Note: the PDK is modified. The flow below ran on IHP SG13G2 with a modified .lib file, in which the cells' delays, pin capacitances and power were randomly rescaled. The results are therefore not those of the original IHP SG13G2. The other PDK files (.lef, .gds, wire RC) are unchanged.

**src/rtl/serial_tx_pkg.sv**
```systemverilog
// Shared types and line levels for the serial frame transmitter.
// The parity state is always declared; it is only reachable when SERIAL_TX_PARITY_EN is defined.
package serial_tx_pkg;

    typedef enum logic [2:0] {
        IDLE,
        START,
        DATA,
        PARITY,
        STOP
    } tx_state_t;

    localparam logic START_BIT  = 1'b0;
    localparam logic STOP_BIT   = 1'b1;
    localparam logic IDLE_LEVEL = 1'b1;

endpackage

```
**src/rtl/serial_bit_timer.sv**
```systemverilog
// Bit-period counter: counts 0..CLKS_PER_BIT-1 while enabled and flags the last clock of each bit.
// A synchronous clear re-aligns the count when a new frame is accepted.
module serial_bit_timer #(
    parameter int CLKS_PER_BIT = 4
) (
    input  logic clk,
    input  logic rst,
    input  logic clear,
    input  logic enable,
    output logic bit_end
);

    localparam int CW = (CLKS_PER_BIT > 1) ? $clog2(CLKS_PER_BIT) : 1;
    localparam logic [CW-1:0] LAST = CW'(CLKS_PER_BIT - 1);

    logic [CW-1:0] count;

    assign bit_end = enable && (count == LAST);

    // Wrap explicitly at LAST so non-power-of-two periods never overflow.
    always_ff @(posedge clk) begin
        if (rst || clear) begin
            count <= '0;
        end else if (enable) begin
            count <= (count == LAST) ? '0 : count + 1'b1;
        end
    end

endmodule

```
**src/rtl/serial_frame_tx.sv**
```systemverilog
// Serial frame transmitter: start bit, DATA_W data bits LSB first, optional even parity, stop bit.
// Define SERIAL_TX_PARITY_EN to compile in the even-parity bit.
module serial_frame_tx
    import serial_tx_pkg::*;
#(
    parameter int DATA_W       = 8,
    parameter int CLKS_PER_BIT = 4
) (
    input  logic              clk,
    input  logic              rst,
    input  logic [DATA_W-1:0] tx_data,
    input  logic              tx_valid,
    output logic              tx_ready,
    output logic              tx_serial,
    output logic              tx_busy,
    output logic              tx_done
);

    localparam int IW = (DATA_W > 1) ? $clog2(DATA_W) : 1;
    localparam logic [IW-1:0] LAST_IDX = IW'(DATA_W - 1);

    tx_state_t         state, state_n;
    logic [DATA_W-1:0] shreg, shreg_n, shifted;
    logic [IW-1:0]     idx, idx_n;
    logic              serial_n;
    logic              done_n;
    logic              accept;
    logic              bit_end;
`ifdef SERIAL_TX_PARITY_EN
    logic              parity, parity_n;
`endif

    assign tx_ready = (state == IDLE);
    assign tx_busy  = (state != IDLE);
    assign accept   = tx_valid && tx_ready;
    assign shifted  = shreg >> 1;

    serial_bit_timer #(
        .CLKS_PER_BIT(CLKS_PER_BIT)
    ) u_timer (
        .clk    (clk),
        .rst    (rst),
        .clear  (accept),
        .enable (tx_busy),
        .bit_end(bit_end)
    );

    // The line value is computed one cycle ahead so tx_serial can be a plain register.
    always_comb begin
        state_n  = state;
        shreg_n  = shreg;
        idx_n    = idx;
        serial_n = tx_serial;
        done_n   = 1'b0;
`ifdef SERIAL_TX_PARITY_EN
        parity_n = parity;
`endif
        case (state)
            IDLE: begin
                serial_n = IDLE_LEVEL;
                if (accept) begin
                    state_n  = START;
                    shreg_n  = tx_data;
                    idx_n    = '0;
                    serial_n = START_BIT;
`ifdef SERIAL_TX_PARITY_EN
                    parity_n = ^tx_data;
`endif
                end
            end
            START: begin
                if (bit_end) begin
                    state_n  = DATA;
                    serial_n = shreg[0];
                end
            end
            DATA: begin
                if (bit_end) begin
                    if (idx == LAST_IDX) begin
`ifdef SERIAL_TX_PARITY_EN
                        state_n  = PARITY;
                        serial_n = parity;
`else
                        state_n  = STOP;
                        serial_n = STOP_BIT;
`endif
                    end else begin
                        idx_n    = idx + 1'b1;
                        shreg_n  = shifted;
                        serial_n = shifted[0];
                    end
                end
            end
`ifdef SERIAL_TX_PARITY_EN
            PARITY: begin
                if (bit_end) begin
                    state_n  = STOP;
                    serial_n = STOP_BIT;
                end
            end
`endif
            STOP: begin
                if (bit_end) begin
                    state_n  = IDLE;
                    serial_n = IDLE_LEVEL;
                    done_n   = 1'b1;
                end
            end
            default: begin
                state_n  = IDLE;
                serial_n = IDLE_LEVEL;
            end
        endcase
    end

    always_ff @(posedge clk) begin
        if (rst) begin
            state     <= IDLE;
            shreg     <= '0;
            idx       <= '0;
            tx_serial <= IDLE_LEVEL;
            tx_done   <= 1'b0;
`ifdef SERIAL_TX_PARITY_EN
            parity    <= 1'b0;
`endif
        end else begin
            state     <= state_n;
            shreg     <= shreg_n;
            idx       <= idx_n;
            tx_serial <= serial_n;
            tx_done   <= done_n;
`ifdef SERIAL_TX_PARITY_EN
            parity    <= parity_n;
`endif
        end
    end

endmodule

```
**config.mk**
```make
export PLATFORM = ihp-sg13g2
export DESIGN_NAME = serial_frame_tx
export DESIGN_NICKNAME = d
export VERILOG_FILES = /design/src/rtl/serial_tx_pkg.sv /design/src/rtl/serial_bit_timer.sv /design/src/rtl/serial_frame_tx.sv
export SDC_FILE = /design/constraint.sdc
export NUM_CORES = 1
export LEC_CHECK = 0
export ABC_CLOCK_PERIOD_IN_PS = 1250
export BUFFER_PORTS_ARGS = -buffer_cell sg13g2_buf_2
export CORE_AREA = 17 17 80 83
export CTS_CLUSTER_SIZE = 8
export DETAILED_ROUTE_END_ITERATION = 8
export DIE_AREA = 0 0 97 100
export GPL_TIMING_DRIVEN = 0
export LIB_FILES = /design/modified/sg13g2_stdcell_typ_1p20V_25C.lib
export PLACE_DENSITY = 0.67
export RECOVER_POWER = 50
export SLEW_MARGIN = 10
export SYNTH_ARGS = -nofsm -noshare
export SYNTH_HDL_FRONTEND = slang
export SYNTH_SLANG_ARGS = --single-unit
```
**constraint.sdc**
```tcl
create_clock -name clk -period 1.25 [get_ports clk]
set_input_delay 0.375 -clock clk [delete_from_list [all_inputs] [get_ports clk]]
set_output_delay 0.375 -clock clk [all_outputs]
set_load 0.005 [all_outputs]
```
**ihp-sg13g2_excerpts/config.mk**
```make
# Some lines of ihp-sg13g2/config.mk
# The design's config.mk overrides what is set with ?=.
export DONT_USE_CELLS += \
sg13g2_lgcp_1 \
sg13g2_sighold \
sg13g2_slgcp_1 \
sg13g2_dfrbp_2
export CORE_MARGIN ?= 17.5
export PLACE_DENSITY ?= 0.65
export MIN_ROUTING_LAYER    ?= Metal2
export MAX_ROUTING_LAYER    ?= Metal5
```
**ihp-sg13g2_excerpts/tech.lef**
```lef
# Some lines of ihp-sg13g2/lef/sg13g2_tech.lef
LAYER Metal1
  TYPE ROUTING ;
  DIRECTION HORIZONTAL ;
  PITCH 0.42 ;
  WIDTH 0.16 ;
END Metal1
LAYER Metal2
  TYPE ROUTING ;
  DIRECTION VERTICAL ;
  PITCH 0.48 ;
  WIDTH 0.20 ;
END Metal2
LAYER Metal3
  TYPE ROUTING ;
  DIRECTION HORIZONTAL ;
  PITCH 0.42 ;
  WIDTH 0.20 ;
END Metal3
LAYER Metal4
  TYPE ROUTING ;
  DIRECTION VERTICAL ;
  PITCH 0.48 ;
  WIDTH 0.20 ;
END Metal4
LAYER Metal5
  TYPE ROUTING ;
  DIRECTION HORIZONTAL ;
  PITCH 0.42 ;
  WIDTH 0.20 ;
END Metal5
# Some lines of ihp-sg13g2/lef/sg13g2_stdcell.lef
SITE CoreSite
  CLASS CORE ;
  SIZE 0.48 BY 3.78 ;
END CoreSite
```
**ihp-sg13g2_excerpts/setRC.tcl**
```tcl
# Some lines of ihp-sg13g2/setRC.tcl
# Resistance in kohm and capacitance in pF, per um of wire. Final timing uses extracted values instead.
set_layer_rc -layer Metal2 -resistance 2.53519E-03 -capacitance 1.69121E-04
set_layer_rc -layer Metal3 -resistance 1.54329E-03 -capacitance 1.82832E-04
set_layer_rc -layer Metal4 -resistance 6.31424E-04 -capacitance 1.66454E-04
set_layer_rc -layer Metal5 -resistance 6.84051E-04 -capacitance 8.57431E-05
set_wire_rc -signal -resistance 2.07259E-03 -capacitance 1.73072E-04
set_wire_rc -clock -resistance 2.48603E-03 -capacitance 1.44812E-04
```
**ihp-sg13g2_excerpts/modified/cells.lib**
```liberty
/* modified .lib: these are not the original PDK's values */
/* Excerpt of the modified library that the flow read. Cells: for some kinds of gate, the type with
   the most instances after synthesis (run 1). Some cells of the worst setup path after synthesis
   (run 1) are included. Some of that path's arcs have their delay table, with only the index points
   near the path's slews and loads. Where several tables fit an arc's edges, the slowest sets its
   delay; tables that set no delay on this path are left out. Further tables are examples, with
   their first few index points only. Everything else is left out. */
/* /design/modified/sg13g2_stdcell_typ_1p20V_25C.lib (modified) */
library (sg13g2_stdcell_typ_1p20V_25C) {
  delay_model : table_lookup;
  capacitive_load_unit (1,pf);
  leakage_power_unit : "1pW";
  time_unit : "1ns";
  voltage_unit : "1V";
  nom_voltage : 1.2;
  power_lut_template (POWER_7x7ds1) {
    variable_1 : input_transition_time;
    variable_2 : total_output_net_capacitance;
  }
  lu_table_template (TIMING_DELAY_7x7ds1) {
    variable_1 : input_net_transition;
    variable_2 : total_output_net_capacitance;
  }
  power_lut_template (passive_POWER_7x1ds1) {
    variable_1 : input_transition_time;
  }
  cell (sg13g2_a21o_1) {
    area : 12.7008;
    pin (X) {
      direction : "output";
      function : "((A1*A2)+B1)";
      max_capacitance : 0.3;
      timing () {
        related_pin : "B1";
        timing_sense : positive_unate;
        timing_type : combinational;
        when : "(A1 * !A2)";
        cell_rise (TIMING_DELAY_7x7ds1) {
          index_1 ("0.0186, 0.0966, 0.174");
          index_2 ("0.001, 0.0234");
          values ( \
            "0.0486624, 0.109647", \
            "0.0799927, 0.142413", \
            "0.099544, 0.164111" \
          );
        }
      }
    }
    pin (A1) {
      direction : "input";
      capacitance : 0.00309804;
    }
    pin (A2) {
      direction : "input";
      capacitance : 0.00320037;
    }
    pin (B1) {
      direction : "input";
      capacitance : 0.00300006;
    }
  }
  cell (sg13g2_a21oi_1) {
    area : 9.072;
    cell_leakage_power : 83.5682;
    pin (Y) {
      direction : "output";
      function : "!((A1*A2)+B1)";
      max_capacitance : 0.3;
      internal_power () {
        related_pin : "B1";
        rise_power (POWER_7x7ds1) {
          index_1 ("0.0186, 0.0966");
          index_2 ("0.001, 0.0234");
          values ( \
            "0.00171973, 0.00206285", \
            "0.00167415, 0.00187201" \
          );
        }
      }
    }
    pin (A1) {
      direction : "input";
      capacitance : 0.00343587;
    }
    pin (A2) {
      direction : "input";
      capacitance : 0.00347642;
    }
    pin (B1) {
      direction : "input";
      capacitance : 0.00328125;
    }
  }
  cell (sg13g2_and2_1) {
    area : 9.072;
    cell_leakage_power : 112.84;
    pin (X) {
      direction : "output";
      function : "(A*B)";
      max_capacitance : 0.3;
    }
    pin (A) {
      direction : "input";
      capacitance : 0.00190692;
    }
    pin (B) {
      direction : "input";
      capacitance : 0.00190209;
    }
  }
  cell (sg13g2_and3_1) {
    area : 12.7008;
    pin (X) {
      direction : "output";
      function : "(A*B*C)";
      max_capacitance : 0.3;
      timing () {
        related_pin : "B";
        timing_sense : positive_unate;
        timing_type : combinational;
        cell_rise (TIMING_DELAY_7x7ds1) {
          index_1 ("0.0186, 0.0966, 0.174");
          index_2 ("0.001, 0.0234, 0.039");
          values ( \
            "0.0921675, 0.162352, 0.20337", \
            "0.120696, 0.191551, 0.232603", \
            "0.141877, 0.21428, 0.255424" \
          );
        }
      }
    }
    pin (A) {
      direction : "input";
      capacitance : 0.00190179;
    }
    pin (B) {
      direction : "input";
      capacitance : 0.00188581;
    }
    pin (C) {
      direction : "input";
      capacitance : 0.00189186;
    }
  }
  cell (sg13g2_buf_1) {
    area : 7.2576;
    cell_leakage_power : 50.7458;
    pin (X) {
      direction : "output";
      function : "A";
      max_capacitance : 0.3;
      timing () {
        related_pin : "A";
        timing_sense : positive_unate;
        timing_type : combinational;
        cell_rise (TIMING_DELAY_7x7ds1) {
          index_1 ("0.0186, 0.0966, 0.174");
          index_2 ("0.001, 0.0234");
          values ( \
            "0.052683, 0.122234", \
            "0.0879528, 0.158182", \
            "0.110015, 0.181026" \
          );
        }
      }
    }
    pin (A) {
      direction : "input";
      capacitance : 0.0026029;
    }
  }
  cell (sg13g2_dfrbpq_1) {
    area : 48.9888;
    cell_leakage_power : 377.782;
    pin (Q) {
      direction : "output";
      function : "IQ";
      max_capacitance : 0.3;
      timing () {
        related_pin : "CLK";
        timing_sense : non_unate;
        timing_type : rising_edge;
        cell_rise (TIMING_DELAY_7x7ds1) {
          index_1 ("0.0186, 0.0966");
          index_2 ("0.001, 0.0234");
          values ( \
            "0.237594, 0.336765", \
            "0.294702, 0.394747" \
          );
        }
      }
    }
    pin (CLK) {
      direction : "input";
      capacitance : 0.00218805;
      internal_power () {
        rise_power (passive_POWER_7x1ds1) {
          index_1 ("0.0186, 0.0966");
          values ( \
            "0.00817463, 0.00788877" \
          );
        }
      }
    }
    pin (D) {
      direction : "input";
      capacitance : 0.0011215;
    }
    pin (RESET_B) {
      direction : "input";
      capacitance : 0.00401846;
    }
    ff (IQ,IQN) {
      clear : "RESET_B'";
      clocked_on : "CLK";
      next_state : "D";
    }
  }
  cell (sg13g2_inv_1) {
    area : 5.4432;
    cell_leakage_power : 61.7431;
    pin (Y) {
      direction : "output";
      function : "!(A)";
      max_capacitance : 0.3;
      timing () {
        related_pin : "A";
        timing_sense : negative_unate;
        timing_type : combinational;
        cell_rise (TIMING_DELAY_7x7ds1) {
          index_1 ("0.0186, 0.0966");
          index_2 ("0.001, 0.0234, 0.039");
          values ( \
            "0.0191252, 0.0789541, 0.119167", \
            "0.0370451, 0.118462, 0.160278" \
          );
        }
      }
    }
    pin (A) {
      direction : "input";
      capacitance : 0.00232263;
    }
  }
  cell (sg13g2_mux2_1) {
    area : 18.144;
    cell_leakage_power : 115.779;
    pin (X) {
      direction : "output";
      function : "(!S*A0)+(S*A1)";
      max_capacitance : 0.3;
      timing () {
        related_pin : "A0";
        timing_sense : positive_unate;
        timing_type : combinational;
        cell_rise (TIMING_DELAY_7x7ds1) {
          index_1 ("0.0186, 0.0966, 0.174");
          index_2 ("0.001, 0.0234");
          values ( \
            "0.0785401, 0.148746", \
            "0.113845, 0.184382", \
            "0.13787, 0.209294" \
          );
        }
      }
    }
    pin (A0) {
      direction : "input";
      capacitance : 0.00255811;
    }
    pin (A1) {
      direction : "input";
      capacitance : 0.00265384;
    }
    pin (S) {
      direction : "input";
      capacitance : 0.00464629;
    }
  }
  cell (sg13g2_nand3_1) {
    area : 9.072;
    cell_leakage_power : 47.0798;
    pin (Y) {
      direction : "output";
      function : "!(A*B*C)";
      max_capacitance : 0.3;
      timing () {
        related_pin : "A";
        timing_sense : negative_unate;
        timing_type : combinational;
        cell_rise (TIMING_DELAY_7x7ds1) {
          index_1 ("0.0186, 0.0966, 0.174");
          index_2 ("0.001, 0.0234, 0.039");
          values ( \
            "0.0251062, 0.0875995, 0.129973", \
            "0.0483083, 0.129721, 0.173457", \
            "0.0598216, 0.163193, 0.211969" \
          );
        }
      }
    }
    pin (A) {
      direction : "input";
      capacitance : 0.00313895;
    }
    pin (B) {
      direction : "input";
      capacitance : 0.00328034;
    }
    pin (C) {
      direction : "input";
      capacitance : 0.0032473;
    }
  }
  cell (sg13g2_nor4_1) {
    area : 10.8864;
    cell_leakage_power : 52.8738;
    pin (Y) {
      direction : "output";
      function : "!(A+B+C+D)";
      max_capacitance : 0.3;
      timing () {
        related_pin : "C";
        timing_sense : negative_unate;
        timing_type : combinational;
        cell_rise (TIMING_DELAY_7x7ds1) {
          index_1 ("0.0186, 0.0966");
          index_2 ("0.001, 0.0234, 0.039");
          values ( \
            "0.108371, 0.404648, 0.608125", \
            "0.134938, 0.43333, 0.637511" \
          );
        }
      }
      internal_power () {
        related_pin : "D";
        rise_power (POWER_7x7ds1) {
          index_1 ("0.0186, 0.0966, 0.174");
          index_2 ("0.001, 0.0234");
          values ( \
            "0.00317443, 0.00344477", \
            "0.00302556, 0.00324107", \
            "0.00311442, 0.00318057" \
          );
        }
      }
    }
    pin (A) {
      direction : "input";
      capacitance : 0.0023894;
    }
    pin (B) {
      direction : "input";
      capacitance : 0.0024024;
    }
    pin (C) {
      direction : "input";
      capacitance : 0.00237786;
    }
    pin (D) {
      direction : "input";
      capacitance : 0.00226607;
    }
  }
  cell (sg13g2_o21ai_1) {
    area : 9.072;
    cell_leakage_power : 98.7792;
    pin (Y) {
      direction : "output";
      function : "!((A1+A2)*B1)";
      max_capacitance : 0.3;
      timing () {
        related_pin : "A1";
        timing_sense : negative_unate;
        timing_type : combinational;
        cell_rise (TIMING_DELAY_7x7ds1) {
          index_1 ("0.0186, 0.0966");
          index_2 ("0.001, 0.0234");
          values ( \
            "0.0862255, 0.288479", \
            "0.122999, 0.330281" \
          );
        }
      }
    }
    pin (A1) {
      direction : "input";
      capacitance : 0.00350641;
    }
    pin (A2) {
      direction : "input";
      capacitance : 0.00347422;
    }
    pin (B1) {
      direction : "input";
      capacitance : 0.00333802;
    }
  }
  cell (sg13g2_or2_1) {
    area : 9.072;
    cell_leakage_power : 76.9797;
    pin (X) {
      direction : "output";
      function : "(A+B)";
      max_capacitance : 0.3;
      timing () {
        related_pin : "A";
        timing_sense : positive_unate;
        timing_type : combinational;
        cell_rise (TIMING_DELAY_7x7ds1) {
          index_1 ("0.0186, 0.0966");
          index_2 ("0.001, 0.0234, 0.039");
          values ( \
            "0.0512937, 0.11133, 0.150854", \
            "0.0851127, 0.145625, 0.185198" \
          );
        }
      }
    }
    pin (A) {
      direction : "input";
      capacitance : 0.00244406;
    }
    pin (B) {
      direction : "input";
      capacitance : 0.00227415;
    }
  }
  cell (sg13g2_tiehi) {
    area : 7.2576;
    cell_leakage_power : 42.9689;
    pin (L_HI) {
      direction : "output";
      function : "1";
    }
  }
  cell (sg13g2_xnor2_1) {
    area : 14.5152;
    cell_leakage_power : 179.186;
    pin (Y) {
      direction : "output";
      function : "!(A^B)";
      max_capacitance : 0.3;
      timing () {
        related_pin : "A";
        timing_sense : non_unate;
        timing_type : combinational;
        cell_rise (TIMING_DELAY_7x7ds1) {
          index_1 ("0.0186, 0.0966");
          index_2 ("0.001, 0.0234, 0.039");
          values ( \
            "0.0658193, 0.225562, 0.33438", \
            "0.0991447, 0.264485, 0.373744" \
          );
        }
      }
    }
    pin (A) {
      direction : "input";
      capacitance : 0.00539692;
    }
    pin (B) {
      direction : "input";
      capacitance : 0.00488478;
    }
  }
}
```
(results with the modified .lib)
The excerpt's cells in the synthesized netlist (run 1)
Instances and area
  dfrbpq_1: count 18, area 881.8 um^2
  a21oi_1: count 15, area 136.1 um^2
  nor4_1: count 10, area 108.9 um^2
  and2_1: count 10, area 90.7 um^2
  a21o_1: count 9, area 114.3 um^2
  buf_1: count 6, area 43.5 um^2
  nand3_1: count 5, area 45.4 um^2
  o21ai_1: count 5, area 45.4 um^2
  inv_1: count 5, area 27.2 um^2
  xnor2_1: count 2, area 29.0 um^2
  or2_1: count 2, area 18.1 um^2
  mux2_1: count 1, area 18.1 um^2
  and3_1: count 1, area 12.7 um^2
  tiehi: count 1, area 7.3 um^2
  types not in the excerpt (11): count 27, area 255.8 um^2
  all cells: count 117, area 1834.3 um^2

Cell delays on the worst setup path before layout (run 1)
OpenSTA, ideal clock, no wires.
Launch
  path type: register -> register
  clock arrival at the launching flip-flop: 0.0000 ns
Arc by arc
  dfrbpq_1: arc CLK to Q, transitions rise to rise, input slew 0.0000 ns, load capacitance 0.0197 pF, cell delay 0.3068 ns, arrival at the output 0.3068 ns
  and3_1: arc B to X, transitions rise to rise, input slew 0.1354 ns, load capacitance 0.0026 pF, cell delay 0.1366 ns, arrival at the output 0.4433 ns
  buf_1: arc A to X, transitions rise to rise, input slew 0.0306 ns, load capacitance 0.0170 pF, cell delay 0.1080 ns, arrival at the output 0.5513 ns
  a21oi_2: arc A2 to Y, transitions rise to fall, input slew 0.0833 ns, load capacitance 0.0231 pF, cell delay 0.1055 ns, arrival at the output 0.6568 ns
  nor4_1: arc C to Y, transitions fall to rise, input slew 0.0890 ns, load capacitance 0.0031 pF, cell delay 0.1599 ns, arrival at the output 0.8168 ns
  a21o_1: arc B1 to X, transitions rise to rise, input slew 0.1325 ns, load capacitance 0.0011 pF, cell delay 0.0894 ns, arrival at the output 0.9062 ns
End of the path
  arrival time: 0.9062 ns
  required time: 1.0735 ns
  slack: 0.1673 ns

(results with the modified .lib)
==> metrics.md, run 1 <==
| Metric | Value |
|---|---|
| Wire length per cell | between 20 and 25 µm |
| Psw | 0.170 mW |
| Post-route DRC violation count | 0 |
| Share of cells above drive strength 1 | 21.6% |
| First-pass GRT wire length | 5410 µm |
| DIE HEIGHT | 100 µm |
| Filler instances | 233 |
| Placed inst area | 2130 µm² |
| Placed Cells incl. Taps | 154 |
| Final Slew Violations | 0 |
| Leakage | 68.8 nW |
| Die area | approximately 9700 µm² |
| Yosys cell types | 25 |
| Clock Latency Late Sink | 210 ps |
| Die Wd | 97 µm |
| Unrepaired setup endpoints after global routing | true |
| Synthesis-to-finish area growth | 25.6% |
| Max clock buf depth | 2 |
| TritonCTS clock tree | done |
| # diodes | 0 |
| CTS Hold Bufs | 0 |
| Vias in the first global route | 968 |
| Max-fanout violation count | 0 |
| Sequential share of power | between 70 and 80% |
| Initial antenna violation count | 0 |
| Design area | 2300 µm² |
| Cells along the critical path | nor3_2, inv_2, buf_2 |
| 1st-iter DRT viols | 75 |
| Cell taking the most area after synthesis | dfrbpq_1 |
| CP Max Fanout | 6 |
| First-pass iteration count of the detailed router | 4 |
| CP arrival | 820 ps |
| Pint | roughly 0.7 mW |
| Clock share of power | 20.1% |
| Clk_skew | 10.2 ps |
| Worst vdd ir | about 0.0019 V |
| Sequential-to-total area share from yosys stat | 48.1% |
| H-tree levels | 2 |
| Grt total ovfl | 0 |
| Total track usage | 5.32% |
| Sw frac | between 10% and 20% |
| ANT nets after route | 0 |
| Well Taps | 0 |
| Syn_area_per_cell | 15.7 µm² |
| Vias per cell | 5.65 |
| Final WL | approximately 3400 µm |
| Synth Register Bits | 18 |
| DP HPWL | 2510 µm |
| Final cycle utilization of the critical path | 95.3% |
| Commonest non-fill, non-tap cell in the layout | buf_2 |
| Largest net degree at the start of global routing | 9 |
| Cells after synthesis | 117 |
| Global placement routability congestion | 0.476 |
| Crit Path Class | reg2out |
| Vias | roughly 970 |
| Final Hold Viols | 0 |
| Critical Path RT | 880 ps |
| Largest stage delay, worst path | 330 ps |
| Total CTS buffers | 5 |
| Power per Cell Area | 371 nW/µm² |
| IO Port Bufs | 14 |
| Pin slew with the least headroom to its limit | 208 ps |
| Post-synth top area share | 48.1% |
| Total Power | 0.856 mW |
| Crit path launch type | flip-flop |
| Crit path max-delay cell type | dfrbpq_2 |
| Core region area | 3770 µm² |
| Mapped Area | 1830 µm² |
| Rows | 16 |
| Endpoints failing setup | 0 |
| Largest cells by area after synthesis | dfrbpq_1, a21oi_1, a21o_1, nor4_1, and2_1 |
| Final Critical Period | 1190 ps |
| Most frequent cells in the layout | buf_2, buf_1, tiehi, a21oi_1, dfrbpq_1 |
| Logic pwr share | 9.4% |
| Layout Utilization | 61.1% |
| IO Count | 15 |
| Clock sink count | 18 |
| Max cap viols | 0 |
| Initial core utilization | roughly 49% |
| Worst Hold Class | in2reg |
| Largest delay contributor family on the critical path | flip-flops |
| Yosys warnings | 1 |
| Critical path buffers and inverters | 2 |
| Worst slew margin | 91.7% |
| CTS clk-pin slew, worst paths | ~50 ps |
| Nets@finish | between 150 and 200 |
| Root buf cell | buf_2 |
| Crit end category | output pin |
| Status | finished, final reports clean |
| Fmax | 0.839 GHz |
| Fin cells | 171 |
cell type report:
| class | count | area [µm²] | area share, % |
|---|---|---|---|
| buffer | 5 | 38.1 | 1.65 |
| multi-input combinational | 87 | 896 | 38.9 |
| inverter | 5 | 29.0 | 1.26 |
| clock buffer | 5 | 45.4 | 1.97 |
| tie | 18 | 131 | 5.67 |
| timing repair buffer | 31 | 261 | 11.3 |
| clock inverter | 2 | 10.9 | 0.472 |
| sequential | 18 | 893 | 38.7 |
path summary, 6_finish.rpt:
check | start | to | slack, ps | cells past startpoint
setup / recovery | state[2]$_SDFFE_PP0P_ | tx_busy | 60 | 3
hold / removal | tx_data[7] | shreg[7]$_SDFFE_PP0P_ | 390 | 3
setup reg to reg | state[2]$_SDFFE_PP0P_ | shreg[2]$_SDFFE_PP0P_ | 60 | 5
hold reg to reg | idx[2]$_SDFFE_PP0P_ | idx[2]$_SDFFE_PP0P_ | 400 | 2
worst min-delay path: cells and delay by family:
| family | cells | cell delay [ps] |
|---|---|---|
| AO/OA/AOI/OAI | 1 | 50 |
| buffers and inverters | 1 | 60 |
| AND/OR/NAND/NOR | 1 | 50 |
synthesized netlist by cell type:
cell,n
nand3_1,5
and2_1,10
dfrbpq_1,18
a22oi_1,2
a21oi_1,15
o21ai_1,5
nor2_1,9
nor3_2,1
nor3_1,4
buf_1,6
a21oi_2,2
xor2_1,1
nand2b_1,1
xnor2_1,2
or2_2,1
mux2_1,1
or2_1,2
inv_1,5
nor4_1,10
a21o_1,9
and3_1,1
nor2b_1,3
tiehi,1
nand4_1,1
nand2_1,2
per-layer routing:
metal	vias to the layer above	wire length (µm)	global-route usage, %
Metal1	515	-	-
Metal2	432	1900	13.7
Metal3	20	1450	8.32
Metal4	0	93	0
Metal5	-	0	0
sequential cells by signal, summed over array words and instances (netlist names):
name	cells
tx_done	1
u_timer.count	2
state	3
shreg	8
tx_serial	1
idx	3
metrics by stage:
step / setup WS, ps / hold WS [ps] / TNS, ps
finish: 58.5 / 389 / 0
global placement: -4.56 / 381 / -7.60
CTS: 1.49 / 389 / 0
floorplan: 167 / 364 / 0
detailed placement: -134 / 385 / -1060
global route: -32.2 / 384 / -100
power groups by stage:
stage / Combinational (mW) / Clock (mW) / Sequential, mW
final: 0.0807 / 0.172 / 0.603
after global routing: 0.0919 / 0.210 / 0.603
after CTS: 0.0771 / 0.177 / 0.602
after detailed placement: 0.0752 / 0 / 0.610
after global placement: 0.0710 / 0 / 0.610
after floorplan: 0.0459 / 0 / 0.607
repair_timing:
item | CTS | global route
pin swaps | 2 | 2
setup buffers | 2 | 9
endpoints found under the setup margin | 14 | 15
resized for setup | 6 | 9
endpoints found under the hold margin | 0 | 0
cells by family (layout without fill, tap and decap cells):
logic type | after synthesis | count (layout) | share of synthesized area (%)
AOI/OAI and AO/OA | 33 | 33 | 18.9
xor gates and xnor gates | 3 | 3 | 2.37
buffers and inverters | 11 | 48 | 3.86
DFF | 18 | 18 | 48.1
muxes | 1 | 1 | 0.989
other | 1 | 18 | 0.396
and+or+nand+nor | 50 | 50 | 25.4
No activity file was read; power rests on OpenSTA's default activity.
==> run 2: changes to the inputs <==
Settings changed: BUFFER_PORTS_ARGS -buffer_cell sg13g2_buf_2 to not set, DONT_BUFFER_PORTS set to 1, PLACE_DENSITY 0.67 to 0.63.
(results with the modified .lib)
==> run 2 against run 1 <==
Net effect: sequential cell count unchanged; critical path type unchanged; highest routed layer unchanged; setup slack got worse by 6.8 ps; critical endpoint unchanged; sequential power hardly changed; die area did not move.
==> metrics.md, run 2 (same netlist as run 1, synthesis figures left out) <==
| Metric | Value |
|---|---|
| Status | finished, final reports clean |
| Critical R2R Launch | u_timer.count[1]$_SDFFE_PP0P_ |
| Critical path buffers and inverters | 1 (-1) |
| Well Taps | 0 (unchanged) |
| CP Max Fanout | 6 (unchanged) |
| Clock sink count | 18 (unchanged) |
| Final WL | 3320 µm (-3.6%) |
| Worst setup path startpoint | state[1]$_SDFFE_PP0P_ |
| Total Power | 0.847 mW (-1.1%) |
| Power per Cell Area | 387 nW/µm² (+4.2%) |
| DP HPWL | 2410 µm (-3.7%) |
| Post-route DRC violation count | 0 (unchanged) |
| First-pass GRT wire length | 5380 µm (-0.66%) |
| IO Count | 15 (unchanged) |
| H-tree levels | 2 (unchanged) |
| Design area | 2190 µm² (-5.0%) |
| Max reg flops | 8 (unchanged) |
| Layout Utilization | 58.0% (-3.1 points) |
| Clock Latency Late Sink | 210 ps (about the same) |
| Max cap viols | 0 (unchanged) |
| Largest stage delay, worst path | 330 ps (about the same) |
| Vias in the first global route | 915 (-5.5%) |
| Most frequent cells in the layout | tiehi, a21oi_1, buf_1, dfrbpq_1, and2_1 |
| Leakage | 73.3 nW (+6.5%) |
| Nets@finish | 165 (-9.3%) |
| Largest delay contributor family on the critical path | flip-flops |
| Rows | 16 (unchanged) |
| Cells along the critical path | nor3_2, inv_2 |
| Largest net degree at the start of global routing | 9 (unchanged) |
| Worst vdd ir | 0.00293 V (+54%) |
| DIE HEIGHT | 100 µm (unchanged) |
| Global placement routability congestion | 0.458 (-3.8%) |
| Commonest non-fill, non-tap cell in the layout | tiehi |
| Critical Path RT | 880 ps (about the same) |
| Wire length per cell | 21.5 µm (+7.1%) |
| Unrepaired setup endpoints after global routing | true |
| Metal2 wire length | 1710 µm (-9.8%) |
| Crit Path Class | reg2out |
| Biggest register | shreg |
| Hold Path Origin | rst |
| Grt total ovfl | 0 (unchanged) |
| First-pass iteration count of the detailed router | 4 (unchanged) |
| Placed inst area | 2000 µm² (-6.0%) |
| Core region area | 3770 µm² (unchanged) |
| CP arrival | 820 ps (about the same) |
| Synthesis-to-finish area growth | 19.3% |
| Pin slew with the least headroom to its limit | 223 ps (+15.8 ps) |
| Max-fanout violation count | 0 (unchanged) |
| Final Critical Period | 1200 ps (+6.84 ps) |
| Filler instances | 237 (+1.7%) |
| Biggest regs | shreg x8, idx x3, state x3 |
| Vias per cell | 5.92 (+4.7%) |
| 1st-iter DRT viols | 76 (+1.3%) |
| Total track usage | 5.30% (-0.011 points) |
| CTS clk-pin slew, worst paths | 60 ps (about the same) |
| DR WL Metal4 | 127 µm (+37%) |
| Setup TNS | 0 ps (unchanged) |
| # diodes | 0 (unchanged) |
| Root buf cell | buf_2 |
| Crit end category | output pin |
| Worst slew margin | 91.1% (-0.63 points) |
| Final Slew Violations | 0 (unchanged) |
| Fmax | 0.835 GHz (-0.57%) |
| Final cycle utilization of the critical path | 95.9% (+0.55 points) |
| Vias | 912 (-5.7%) |
| Die area | 9700 µm² (unchanged) |
| ANT nets after route | 0 (unchanged) |
| Die Wd | 97 µm (unchanged) |
| Share of cells above drive strength 1 | 17.5% (-4.1 points) |
| Worst Hold Class | in2reg |
| Max clock buf depth | 2 (unchanged) |
| Endpoints failing setup | 0 (unchanged) |
| Total CTS buffers | 5 (unchanged) |
| Crit path max-delay cell type | dfrbpq_2 |
| Final Hold Viols | 0 (unchanged) |
| TritonCTS clock tree | done |
| Clk_skew | 15.7 ps (+5.45 ps) |
| CTS Hold Bufs | 0 (unchanged) |
| Initial antenna violation count | 0 (unchanged) |
| Crit path launch type | flip-flop |
| Initial core utilization | 48.6% (unchanged) |
| Metal3 WL | 1480 µm (+1.9%) |
| WHS | 302 ps (-86.5 ps) |
| IO Port Bufs | 0 (-14) |
-- run 2: changes by cell type in the layout (fill, tap and decap cells not counted), moves of 2 or more --
cell / delta
buf_1: -5
nor4_1: -2
nor4_2: +2
buf_2: -13
-- run 2: final timing paths --
check / end / slack (ps) / depth (start not counted)
min: shreg[0]$_SDFFE_PP0P_ / 300 / 2
max: tx_busy / 50 / 2
min reg2reg: idx[2]$_SDFFE_PP0P_ / 410 / 2
max reg2reg: shreg[3]$_SDFFE_PP0P_ / 90 / 5
-- run 2: stage by stage --
| step | instances | worst slack [ps] |
|---|---|---|
| after floorplan | 134 | 167 |
| after global routing | 154 | -59.4 |
| after detailed placement | 140 | -117 |
| after global placement | 134 | -7.29 |
| final | 154 | 51.7 |
| after CTS | 150 | 1.67 |
-- run 2: routing by layer --
layer	up-vias	global-route usage [%]	share of wire, %
Metal1	481	-	-
Metal2	409	13.9	52
Metal3	22	8.17	45
Metal4	0	0	3.8
Metal5	-	0	0
-- run 2: timing repair --
action	4_1_cts	5_1_grt
pin swaps	2	2
endpoints found under the setup margin	13	12
gates resized for setup	6	14
setup buffers	3	5
-- run 2: cell type report --
class	instances	area, µm²	share of cell area (%)
tie	18	131	5.97
multi-input combinational	87	918	42.0
sequential	18	894	40.9
clock inverter	2	10.9	0.498
inverter	5	29.0	1.33
buffer	5	38.1	1.74
timing repair buffer	14	122	5.56
clock buffer	5	45.4	2.07
-- run 2: where the power goes --
group,internal (mW),switching [mW]
logic,0.0248,0.0430
clock network,0.0600,0.117
registers,0.594,0.00820
==> run 3: changes to the inputs <==
Settings changed: CORE_AREA 17 17 80 83 to 35 35 98 101, DIE_AREA 0 0 97 100 to 0 0 133 136.
(results with the modified .lib)
==> run 3 against run 2 <==
Net effect: utilization down 1.3 points; clock power up 3%; cell area down 1.5%; sequential share of layout area up 0.45 points; register-to-register slack worse by 40 ps; worst hold slack better by 0.66 ps; global-route usage down 2.5 points; fmax down 1.6%; final cell count down 1.9%; highest routed layer unchanged.
==> metrics.md, run 3 (same netlist as run 1, synthesis figures left out) <==
| Metric | Value |
|---|---|
| Largest net degree at the start of global routing | 9 (unchanged) |
| Commonest non-fill, non-tap cell in the layout | tiehi |
| Most frequent cells in the layout | tiehi, a21oi_1, dfrbpq_1, buf_1, and2_1 |
| Hold Path Origin | rst |
| Hold path cells | 2 (unchanged) |
| Well Taps | 0 (unchanged) |
| Clk_skew | 15.2 ps (-0.472 ps) |
| Final Hold Viols | 0 (unchanged) |
| H-tree levels | 2 (unchanged) |
| TritonCTS clock tree | done |
| Biggest register | shreg |
| Max-fanout violation count | 0 (unchanged) |
| Grt total ovfl | 0 (unchanged) |
| Pin slew with the least headroom to its limit | 232 ps (+8.93 ps) |
| Synthesis-to-finish area growth | 17.5% |
| Biggest regs | shreg x8, idx x3, state x3 |
| Final Critical Period | 1220 ps (+18.9 ps) |
| Unrepaired setup endpoints after global routing | true |
| Vias | 890 (-2.4%) |
| Critical R2R Launch | state[2]$_SDFFE_PP0P_ |
| Final Slew Violations | 0 (unchanged) |
| Largest stage delay, worst path | 330 ps (about the same) |
| Root buf cell | buf_2 |
| Worst vdd ir | 0.00229 V (-22%) |
| Critical Path RT | 880 ps (about the same) |
| CP arrival | 840 ps (+20 ps) |
| Max clock buf depth | 2 (unchanged) |
| Crit path launch type | flip-flop |
| IO Count | 15 (unchanged) |
| Max cap viols | 0 (unchanged) |
| Critical path buffers and inverters | 1 (unchanged) |
| FF-to-FF path depth | 5 (unchanged) |
| Total CTS buffers | 5 (unchanged) |
| First-pass GRT wire length | 5500 µm (+2.3%) |
| Leakage | 81.1 nW (+11%) |
| Hold EP | shreg[0]$_SDFFE_PP0P_ |
| Final cycle utilization of the critical path | 97.4% (+1.5 points) |
| Final WL | 3560 µm (+7.3%) |
| CTS Hold Bufs | 0 (unchanged) |
| Core region area | 3800 µm² (+0.77%) |
| Total track usage | 2.78% (-2.5 points) |
| Largest delay contributor family on the critical path | flip-flops |
| Worst Hold Class | in2reg |
| Die Wd | 133 µm (+37%) |
| Setup TNS | 0 ps (unchanged) |
| Worst slew margin | 90.7% (-0.36 points) |
| Global placement routability congestion | 0.453 (-1.2%) |
| Post-route DRC violation count | 0 (unchanged) |
| First-pass iteration count of the detailed router | 4 (unchanged) |
| Endpoints failing setup | 0 (unchanged) |
| DIE HEIGHT | 136 µm (+36%) |
| CTS clk-pin slew, worst paths | 70 ps (about the same) |
| Reg-to-reg endpoint | shreg[6]$_SDFFE_PP0P_ |
| Fmax | 0.822 GHz (-1.6%) |
| Crit end category | output pin |
| Rows | 16 (unchanged) |
| Crit Path Class | reg2out |
| Vias in the first global route | 882 (-3.6%) |
| 1st-iter DRT viols | 70 (-7.9%) |
| DP HPWL | 2710 µm (+12%) |
| # diodes | 0 (unchanged) |
| Vias per cell | 5.89 (-0.47%) |
| ANT nets after route | 0 (unchanged) |
| IO Port Bufs | 0 (unchanged) |
| Power per Cell Area | 395 nW/µm² (+2.0%) |
| Crit path max-delay cell type | dfrbpq_2 |
| Status | finished, final reports clean |
| Flop2flop setup slack | 50 ps (-40 ps) |
| Max reg flops | 8 (unchanged) |
| Share of cells above drive strength 1 | 15.9% (-1.6 points) |
| Die area | 18100 µm² (+86%) |
| Clock sink count | 18 (unchanged) |
| Cells along the critical path | nor3_2, inv_2 |
| Nets@finish | 162 (-1.8%) |
| WHS | 303 ps (+0.659 ps) |
| Clock Latency Late Sink | 210 ps (about the same) |
| Wire length per cell | 23.5 µm (+9.4%) |
| CP Max Fanout | 6 (unchanged) |
| Initial core utilization | 48.2% (-0.37 points) |
| Initial antenna violation count | 0 (unchanged) |
## run 3: worst max path at each step
stage	endpoint	cells past startpoint	start
2_1_floorplan	shreg[0]$_SDFFE_PP0P_	5	state[1]$_SDFFE_PP0P_
6_report	tx_busy	2	state[2]$_SDFFE_PP0P_
3_5_place_dp	shreg[4]$_SDFFE_PP0P_	6	state[1]$_SDFFE_PP0P_
3_3_place_gp	shreg[0]$_SDFFE_PP0P_	5	state[1]$_SDFFE_PP0P_
4_1_cts	tx_busy	2	state[1]$_SDFFE_PP0P_
5_1_grt	tx_busy	2	state[2]$_SDFFE_PP0P_
## run 3: repair_timing
| item | 4_1_cts | 5_1_grt |
|---|---|---|
| gates resized for setup | 10 | 4 |
| pin swaps | 2 | 1 |
| setup buffers | 2 | 3 |
| setup endpoints to repair | 13 | 6 |
## run 3: through the flow
step           cell area (µm²)  worst slack (ps)  cells  power (mW)  util, %
2_1_floorplan             1960               167    134       0.653        -
3_3_place_gp              1960             -7.07    134       0.667     51.5
3_5_place_dp              2000              -120    140       0.671     52.6
4_1_cts                   2110             -26.5    148       0.855     55.4
5_1_grt                   2160             -59.9    151       0.882     56.7
6_report                  2160              32.8    151       0.851     56.7
## run 3: routing by layer
metal,GRT usage [%],vias to the layer above,routed length (µm)
Metal4,0,0,69
Metal5,0,-,0
Metal1,-,478,-
Metal2,7.12,398,2020
Metal3,4.34,14,1470
## run 3: final cells by class
class | instances | area, µm²
plain buffers | 5 | 38.1
repair buffers | 11 | 92.5
clock buffers | 5 | 45.4
tie cells | 18 | 131
flip-flops and latches | 18 | 891
clock inverters | 2 | 10.9
multi-input cells | 87 | 918
inverters | 5 | 29.0
fillers | 205 | 1650
## run 3: power breakdown
group          switching (mW)  total, mW  internal (mW)
clock                   0.123      0.183         0.0600
combinational          0.0423     0.0650         0.0227
sequential            0.00953      0.603          0.593
total                   0.174      0.851          0.676
